`config.mk`:
```
export PLATFORM = ihp-sg13g2
export DESIGN_NAME = instr_fetch_unit
export DESIGN_NICKNAME = d
export VERILOG_FILES = /design/src/rtl/instr_fetch_unit.sv
export SDC_FILE = /design/constraint.sdc
export NUM_CORES = 1
export LEC_CHECK = 0
export ABC_AREA = 1
export BUFFER_PORTS_ARGS = -buffer_cell sg13g2_buf_4
export CAP_MARGIN = 20
export CORE_ASPECT_RATIO = 1.2
export CORE_MARGIN = 20
export CORE_UTILIZATION = 58
export CTS_CLUSTER_SIZE = 5
export DETAILED_ROUTE_END_ITERATION = 16
export PLACE_DENSITY_LB_ADDON = 0.2
export SLEW_MARGIN = 20
export SYNTH_ARGS = -nofsm -noshare
export SYNTH_HDL_FRONTEND = slang
export SYNTH_SLANG_ARGS = --single-unit
```
`constraint.sdc`:
```
create_clock -name clk -period 2.12 [get_ports clk]
set_clock_uncertainty 0.05 [all_clocks]
set_input_delay 0.106 -clock clk [delete_from_list [all_inputs] [get_ports clk]]
set_output_delay 0.106 -clock clk [all_outputs]
set_load 0.01 [all_outputs]
```
`src/rtl/instr_fetch_unit.sv`:
```
// Instruction fetch unit: the responder side of the control unit's fetch interface.
// Owns the program counter, memory address register, a one-word fetch buffer and the
// instruction register. It issues exactly one memory read per accepted fetch request.
//
// Optional feature: define FETCH_TIMEOUT_EN to abort a fetch that waits TIMEOUT cycles
// without read data. The abort clears IR, raises ready_flag and sets the sticky fetch_err.
// When the macro is undefined, the unit waits for read data indefinitely and fetch_err is 0.
//
// Ports:
//   clk, rst          clock; synchronous active-high reset
//   pc_en, pc_load    load PC with pc_load (takes priority over pc_inc)
//   pc_inc            increment PC, wrapping at 2^ADDR_W
//   mar_load          copy PC into MAR and start a fetch (accepted only when idle)
//   ir_load           move fetched word into IR
//   mem_rd_en         one-cycle read strobe; mem_addr carries MAR
//   mem_rdata         read data, sampled only while mem_rvalid is high in WAIT
//   mem_rvalid        read data valid
//   command_word      IR contents
//   ready_flag        IR holds the word from the latest completed fetch
//   pc_current_value  PC register
//   fetch_err         sticky timeout flag
module instr_fetch_unit #(
  parameter int unsigned ADDR_W  = 8,
  parameter int unsigned WORD_W  = 24,
  parameter int unsigned TIMEOUT = 15
) (
  input  logic              clk,
  input  logic              rst,
  input  logic              pc_en,
  input  logic [ADDR_W-1:0] pc_load,
  input  logic              pc_inc,
  input  logic              mar_load,
  input  logic              ir_load,
  output logic              mem_rd_en,
  output logic [ADDR_W-1:0] mem_addr,
  input  logic [WORD_W-1:0] mem_rdata,
  input  logic              mem_rvalid,
  output logic [WORD_W-1:0] command_word,
  output logic              ready_flag,
  output logic [ADDR_W-1:0] pc_current_value,
  output logic              fetch_err
);

  typedef enum logic [1:0] {StIdle, StReq, StWait, StFull} state_e;

  state_e            state_q, state_d;
  logic [ADDR_W-1:0] pc_q, pc_d;
  logic [ADDR_W-1:0] mar_q, mar_d;
  logic [WORD_W-1:0] buf_q, buf_d;
  logic              buf_vld_q, buf_vld_d;
  logic [WORD_W-1:0] ir_q, ir_d;
  logic              ready_q, ready_d;

`ifdef FETCH_TIMEOUT_EN
  localparam int unsigned CntW = (TIMEOUT < 2) ? 1 : $clog2(TIMEOUT);

  logic [CntW-1:0] cnt_q, cnt_d;
  logic            err_q, err_d;
  logic            timeout;

  // The counter sits at zero outside WAIT, so it is already clear on WAIT entry.
  assign cnt_d   = (state_q == StWait) ? cnt_q + 1'b1 : '0;
  // True on the TIMEOUT-th edge spent in WAIT.
  assign timeout = (state_q == StWait) && (cnt_q == CntW'(TIMEOUT - 1));

  always_ff @(posedge clk) begin
    if (rst) begin
      cnt_q <= '0;
      err_q <= 1'b0;
    end else begin
      cnt_q <= cnt_d;
      err_q <= err_d;
    end
  end

  assign fetch_err = err_q;
`else
  assign fetch_err = 1'b0;
`endif

  // Load beats increment when both are asserted.
  always_comb begin
    pc_d = pc_q;
    if (pc_en) begin
      pc_d = pc_load;
    end else if (pc_inc) begin
      pc_d = pc_q + 1'b1;
    end
  end

  always_comb begin
    state_d   = state_q;
    mar_d     = mar_q;
    buf_d     = buf_q;
    buf_vld_d = buf_vld_q;
    ir_d      = ir_q;
    ready_d   = ready_q;
    mem_rd_en = 1'b0;
`ifdef FETCH_TIMEOUT_EN
    err_d     = err_q;
`endif
    unique case (state_q)
      StIdle: begin
        if (mar_load) begin
          mar_d     = pc_q;
          ready_d   = 1'b0;
          buf_vld_d = 1'b0;
          state_d   = StReq;
        end
      end
      StReq: begin
        mem_rd_en = 1'b1;
        state_d   = StWait;
      end
      StWait: begin
        if (mem_rvalid) begin
          if (ir_load) begin
            // Bypass the buffer when the consumer is already waiting.
            ir_d    = mem_rdata;
            ready_d = 1'b1;
            state_d = StIdle;
          end else begin
            buf_d     = mem_rdata;
            buf_vld_d = 1'b1;
            state_d   = StFull;
          end
        end
`ifdef FETCH_TIMEOUT_EN
        else if (timeout) begin
          ir_d    = '0;
          ready_d = 1'b1;
          err_d   = 1'b1;
          state_d = StIdle;
        end
`endif
      end
      StFull: begin
        if (ir_load && buf_vld_q) begin
          ir_d      = buf_q;
          ready_d   = 1'b1;
          buf_vld_d = 1'b0;
          state_d   = StIdle;
        end
      end
      default: state_d = StIdle;
    endcase
  end

  always_ff @(posedge clk) begin
    if (rst) begin
      state_q   <= StIdle;
      pc_q      <= '0;
      mar_q     <= '0;
      buf_q     <= '0;
      buf_vld_q <= 1'b0;
      ir_q      <= '0;
      ready_q   <= 1'b0;
    end else begin
      state_q   <= state_d;
      pc_q      <= pc_d;
      mar_q     <= mar_d;
      buf_q     <= buf_d;
      buf_vld_q <= buf_vld_d;
      ir_q      <= ir_d;
      ready_q   <= ready_d;
    end
  end

  assign mem_addr         = mar_q;
  assign command_word     = ir_q;
  assign ready_flag       = ready_q;
  assign pc_current_value = pc_q;

endmodule

```
Word level (Yosys, flattened, before mapping)
Cells that the tools add are included.
- bits in registers: 68
- bits in latches: 0
- RAM bits: 0
- ROM bits: 0
- input bits: 39
- memories: 0
- add/subtract/negate cells: 1
- multiply operators: 0
- div/mod/pow operators: 0
- $lt $le $gt $ge: 0
- equality and inequality tests: 8
- shifts and indexed selects: 0
- muxes and demuxes: 21
- bitwise operators: 1
- reductions and logical operators: 11
- operators by type and width (kind ; count):
    2-to-1 mux 24 bit ; 3
    one-hot mux 24 bit (2 select lines) ; 1
    2-to-1 mux 8 bit ; 2
    != test 2 bit, second input constant ; 5
    AND reduction 5 bit ; 2
    adder 8 x 1 -> 8 bit, second input constant ; 1
    2-to-1 mux 1 bit ; 8
    2-to-1 mux 2 bit ; 4
    one-hot mux 2 bit (4 select lines) ; 1
    one-hot mux 1 bit (3 select lines) ; 2
    AND reduction 3 bit ; 2
    equality test 2 bit, second input constant ; 2
    AND reduction 4 bit ; 1
    nonzero test 2 bit ; 2
    nonzero test 3 bit ; 1
    equality test 2 x 1 -> 1 bit, second input constant ; 1
    zero test 2 bit ; 1
    AND reduction 2 bit ; 1
    logical AND 1 bit ; 1
    NOT 1 bit ; 1

Longest topological paths before layout
- depth in word-level cells: 3
- mapped depth: 8
- mapped depth without buffers: 7

Worst setup path before layout
Ideal clock, no wire load.
- path type: register to register
- start: register pc_q[0] (netlist: pc_current_value[0])
- end: register pc_q[7] (netlist: pc_current_value[7])
- library setup time: 0.126 ns
- arrival: 0.828 ns
- setup slack: 1.116 ns
- stages on the path, launching flop included: 7
- path buffers: 0
- clock period less this slack: 1.004 ns
- cell sequence: dfrbpq_1 > nand3_1 > nor3_2 > nand3_1 > nand2b_2 > nand3_1 > a21oi_1
- cells in the longest elaborated chain, start to end: 3
- ends and longest elaborated chain (item ; line ; text):
    start, declared ; 47 ; logic [ADDR_W-1:0] pc_q, pc_d;
    start signal, assigned ; 160 ; pc_q <= pc_d;
    adder 8 x 1 -> 8 bit ; 87 ; pc_d = pc_q + 1'b1;
    2-to-1 mux 8 bit ; 86 ; end else if (pc_inc) begin
    2-to-1 mux 8 bit ; 84 ; if (pc_en) begin
No other way between the ends. The select of a mux whose other input is x is not followed.
A chain may end at the register's enable or synchronous reset.

Final worst setup path
- start: register state_q[0]
- end: register ir_q[17] (netlist: command_word[17])
- cells in the longest elaborated chain, start to end: 3
- elaborated cells on any way between the ends: 8
- ends and longest elaborated chain (item ; line ; text):
    start, declared ; 46 ; state_e state_q, state_d;
    start signal, assigned ; 151 ; state_q <= StIdle;
    start signal, assigned ; 159 ; state_q <= state_d;
    equality test 2 bit ; 102 ; unique case (state_q)
    != test 2 bit (no line) / nonzero test 2 bit (equally long branches) ; -- ;
    AND reduction 4 bit (no line) ; -- ;
    end signal, assigned ; 164 ; ir_q <= ir_d;
    end, declared ; 51 ; logic [WORD_W-1:0] ir_q, ir_d;
Parallel ways exist; a longest one is shown, timed or not.

==> impl_results.html <==
<table>
<tr><th>Metric</th><th>Value</th></tr>
<tr><th colspan="2">Clocking</th></tr>
<tr><td>Maximum buffer depth of the clock tree</td><td>2</td></tr>
<tr><td>Clock slew at the register clock pins of the worst setup and hold paths</td><td>0.03 ns</td></tr>
<tr><td>TritonCTS clock tree</td><td>done</td></tr>
<tr><td>Number of sinks driven by the clock tree</td><td>68</td></tr>
<tr><td>Insertion delay to the later sink of the worst-skew pair</td><td>about 0.33 ns</td></tr>
<tr><td>Number of clock buffers inserted by TritonCTS</td><td>17</td></tr>
<tr><td>Cell at the root of the clock tree</td><td>sg13g2_buf_4</td></tr>
<tr><td>Count of H-tree levels built during CTS</td><td>4</td></tr>
<tr><td>Setup Fix Bufs, Post-CTS</td><td>0</td></tr>
<tr><th colspan="2">Floorplanning</th></tr>
<tr><td>Top Ports</td><td>82</td></tr>
<tr><td>DIE AREA</td><td>approximately 20000 um2</td></tr>
<tr><td>Taps Inserted</td><td>0</td></tr>
<tr><td>Initial Utilization</td><td>0.605</td></tr>
<tr><td>Core outline area</td><td>just under 10000 um2</td></tr>
<tr><td>Vert. Die Dim</td><td>150 um</td></tr>
<tr><td>Standard-cell rows</td><td>28</td></tr>
<tr><td>Die width</td><td>between 100 and 150 um</td></tr>
<tr><th colspan="2">GRT</th></tr>
<tr><td>Initial antenna violation count</td><td>0</td></tr>
<tr><td>Via count of the first global-routing pass</td><td>3130</td></tr>
<tr><td>Largest net degree at the start of global routing</td><td>17</td></tr>
<tr><td>Global Route Usage Sum</td><td>0.0922</td></tr>
<tr><td>Overflow left after global routing</td><td>0</td></tr>
<tr><td>Wire length of the first global-routing pass</td><td>20100 um</td></tr>
<tr><th colspan="2">Worst setup path</th></tr>
<tr><td>Worst Reg-to-Reg Cells</td><td>9</td></tr>
<tr><td>CP startpoint kind</td><td>flip-flop</td></tr>
<tr><td>Worst setup path class</td><td>reg -&gt; reg</td></tr>
<tr><td>Top fanout value on the critical path</td><td>8</td></tr>
<tr><td>Critical-path cell with the highest stage delay</td><td>sg13g2_dfrbpq_1</td></tr>
<tr><td>CP delay by family, top</td><td>compound AO/OA/AOI/OAI gates</td></tr>
<tr><td>Top cell by count, worst path</td><td>sg13g2_a21oi_1</td></tr>
<tr><td>Reg-to-reg critical path startpoint</td><td>state_q[0]</td></tr>
<tr><td>Sum of buffers and inverters on the critical path</td><td>3</td></tr>
<tr><td>Number of cells on the critical path</td><td>9</td></tr>
<tr><td>Slowest stage delay, CP</td><td>roughly 0.22 ns</td></tr>
<tr><td>Required arrival time at the worst endpoint</td><td>2.27 ns</td></tr>
<tr><td>Cells along the critical path</td><td>nand2_1 &gt; a21oi_1 &gt; a21oi_1 &gt; nand2_2 &gt; inv_2 &gt; buf_1 &gt; buf_1 &gt; o21ai_1 &gt; a21oi_1</td></tr>
<tr><td>Crit Reg-Reg Endpoint</td><td>command_word[17]</td></tr>
<tr><td>Critical path endpoint category</td><td>flip-flop</td></tr>
<tr><td>Flop-to-flop setup slack</td><td>0.70 ns</td></tr>
<tr><td>Signal arrival time at the worst endpoint</td><td>1.58 ns</td></tr>
<tr><th colspan="2">Power and ir drop</th></tr>
<tr><td>Power density normalized to cell area</td><td>458 nW/um2</td></tr>
<tr><td>Max rail drop VDD</td><td>3600 uV</td></tr>
<tr><td>PnR Total Power</td><td>0.00393 W</td></tr>
<tr><td>P_leak</td><td>146 nW</td></tr>
<tr><th colspan="2">STA</th></tr>
<tr><td>Final setup violation count</td><td>0</td></tr>
<tr><td>Final total negative setup slack</td><td>0 ns</td></tr>
<tr><td>Setup repair after global routing missed its margin</td><td>false</td></tr>
<tr><td>Final period utilization</td><td>0.672</td></tr>
<tr><td>Max-slew violation total from the final report</td><td>0</td></tr>
<tr><td>Number of hold violations in the final report</td><td>0</td></tr>
<tr><td>Shortest period the worst path allows</td><td>1.42 ns</td></tr>
<tr><td>Number of max-fanout violations in the final report</td><td>1</td></tr>
<tr><td>Timing-limited maximum frequency</td><td>between 0.7 and 0.8 GHz</td></tr>
<tr><td>Slew of the pin with the lowest slew margin</td><td>0.357 ns</td></tr>
<tr><td>Slew margin rel.</td><td>0.858</td></tr>
<tr><th colspan="2">Synth</th></tr>
<tr><td>Leading register cell type out of synthesis</td><td>sg13g2_dfrbpq_1</td></tr>
<tr><td>Count of different cell masters after synthesis</td><td>24</td></tr>
<tr><td>Post-synthesis instance area</td><td>between 5000 and 6000 um2</td></tr>
<tr><td>Total of flip-flops plus latches after synthesis</td><td>68</td></tr>
<tr><td>Post-synthesis cell count</td><td>364</td></tr>
<tr><td>Yosys warning count</td><td>1</td></tr>
<tr><td>Mapped Avg Cell Area</td><td>16.0 um2</td></tr>
<tr><td>Sequential cell area fraction in the yosys report</td><td>0.571</td></tr>
<tr><th colspan="2">Routing</th></tr>
<tr><td>Total via count in the routed design</td><td>roughly 3200</td></tr>
<tr><td>Metal2 layer wirelength in the final routing</td><td>approximately 7300 um</td></tr>
<tr><td>Sum of routed wire length over all layers</td><td>12700 um</td></tr>
<tr><td>Vias per cell</td><td>~5.4</td></tr>
<tr><td>Routed wire per std cell</td><td>21.6 um</td></tr>
<tr><td>Number of remaining DRC errors</td><td>0</td></tr>
<tr><td>Pre-Repair DR Iteration Count</td><td>4</td></tr>
<tr><td>Number of nets still failing antenna checks after routing</td><td>0</td></tr>
<tr><td>Detailed-routed wire length on Metal3</td><td>just under 5000 um</td></tr>
<tr><td>Total Metal4 wirelength after detailed routing</td><td>around 560 um</td></tr>
<tr><td>Drt initial violations</td><td>210</td></tr>
<tr><th colspan="2">Cells and area</th></tr>
<tr><td>Sequential cell area</td><td>about 3300 um2</td></tr>
<tr><td>Highest-count cells in the layout ignoring fill and taps</td><td>94 x sg13g2_a21oi_1, 81 x sg13g2_buf_4, 68 x sg13g2_dfrbpq_1, 68 x sg13g2_tiehi, 58 x sg13g2_o21ai_1</td></tr>
<tr><td>Area delta synth-&gt;final</td><td>46.9%</td></tr>
<tr><td>Net count, final</td><td>617</td></tr>
<tr><td>Antenna fix cells</td><td>0</td></tr>
<tr><td>Share of post-route cells with drive strength above 1</td><td>0.175</td></tr>
<tr><td>Area occupied by multi-input gates</td><td>2010 um2</td></tr>
<tr><td>Number of filler cells placed in the layout</td><td>304</td></tr>
<tr><td>Count of non-filler cells in the finished layout</td><td>588</td></tr>
<tr><td>Fin area</td><td>8570 um2</td></tr>
<tr><td>Most common cell after layout, fill and taps aside</td><td>sg13g2_a21oi_1</td></tr>
<tr><th colspan="2">Placed design</th></tr>
<tr><td>Number of port buffers</td><td>80</td></tr>
<tr><td>DP Area</td><td>7500 um2</td></tr>
<tr><td>Final weighted congestion in routability-driven placement</td><td>about 0.53</td></tr>
<tr><td>Cell count after placement</td><td>521</td></tr>
<tr><td>HPWL Detailed</td><td>roughly 9100 um</td></tr>
<tr><th colspan="2">Outcome</th></tr>
<tr><td>Outcome</td><td>finished, violations left</td></tr>
<tr><td>Violations in the final reports</td><td>max-fanout violations</td></tr>
<tr><th colspan="2">Min path</th></tr>
<tr><td>Worst hold path endpoint</td><td>buf_q[2]</td></tr>
<tr><td>Class of the most critical hold timing path</td><td>in -&gt; reg</td></tr>
<tr><td>Hold Path Stages</td><td>3</td></tr>
<tr><td>Hold wc startpoint</td><td>mem_rvalid</td></tr>
<tr><th colspan="2">Flow run</th></tr>
<tr><td>Max-cap violations</td><td>0</td></tr>
</table>
logic make-up after synthesis:
group / after synthesis / share of synthesized area
DFF: 68 / 0.571
other: 2 / 0.00249
buffers and inverters: 69 / 0.0830
and+or+nand+nor: 66 / 0.0945
AOI/OAI and AO/OA: 159 / 0.249
metrics by stage:
step	hold slack, ns	util	setup WS (ns)
finish	0.0137	0.888	0.696
global route	0.0134	0.888	0.563
CTS	0.00843	0.888	0.726
detailed placement	0.200	0.777	0.732
global placement	0.201	0.777	0.867
floorplan	0.177	-	1.12
area by class of cell:
type                       count  share of cell area
timing repair buffer         153               0.238
inverter                      44              0.0281
sequential                    68               0.388
clock inverter                12             0.00762
multi-input combinational    225               0.234
tie                           69              0.0584
clock buffer                  17              0.0457
cells in the mapped netlist, drive strengths merged (2+ instances only):
cell	n	area, um2
a21oi	94	853
dfrbpq	68	3330
o21ai	58	526
inv	44	241
nor2	33	240
buf	25	243
nand2	13	98.0
a22oi	7	75.9
nand3	7	63.5
nand2b	4	41.7
nor3	4	50.8
nand3b	2	25.4
layer usage:
metal / global-route usage / vias up / share of wire
Metal5: 0 / - / 0.0013
Metal1: - / 1660 / -
Metal4: 0.00296 / 2 / 0.044
Metal3: 0.120 / 107 / 0.38
Metal2: 0.269 / 1408 / 0.58
worst reg2reg max path, stage by stage, from the launching register on:
cell             delay, ns
sg13g2_dfrbpq_1       0.22
sg13g2_nand2_1        0.18
sg13g2_a21oi_1        0.13
sg13g2_a21oi_1        0.08
sg13g2_nand2_2        0.06
sg13g2_inv_2          0.05
sg13g2_buf_1          0.14
sg13g2_buf_1          0.16
sg13g2_o21ai_1        0.16
sg13g2_a21oi_1        0.06
repair_timing:
action	4_1_cts	5_1_grt
hold endpoints to repair	58	0
hold buffers	38	0
gates resized for setup	0	0
sequential cells by signal, indices dropped and copies added, names as in the netlist:
register          cells
buf_q                24
command_word         24
mem_addr              8
pc_current_value      8
state_q               2
buf_vld_q             1
ready_flag            1
worst max path at each step:
stage	startpoint	to	slack, ns
global route	state_q[0]	command_word[17]	0.56
global placement	state_q[0]	command_word[1]	0.87
finish	state_q[0]	command_word[17]	0.70
CTS	state_q[0]	command_word[21]	0.73
floorplan	pc_current_value[0]	pc_current_value[7]	1.12
detailed placement	state_q[0]	command_word[21]	0.73
power breakdown:
| group | switching (W) | internal (W) |
|---|---|---|
| logic | 0.000419 | 0.000396 |
| clock network | 0.000357 | 0.000584 |
| registers | 0.0000943 | 0.00208 |
| total | 0.000870 | 0.00306 |
Note: power is estimated with default switching activity, not from simulation.
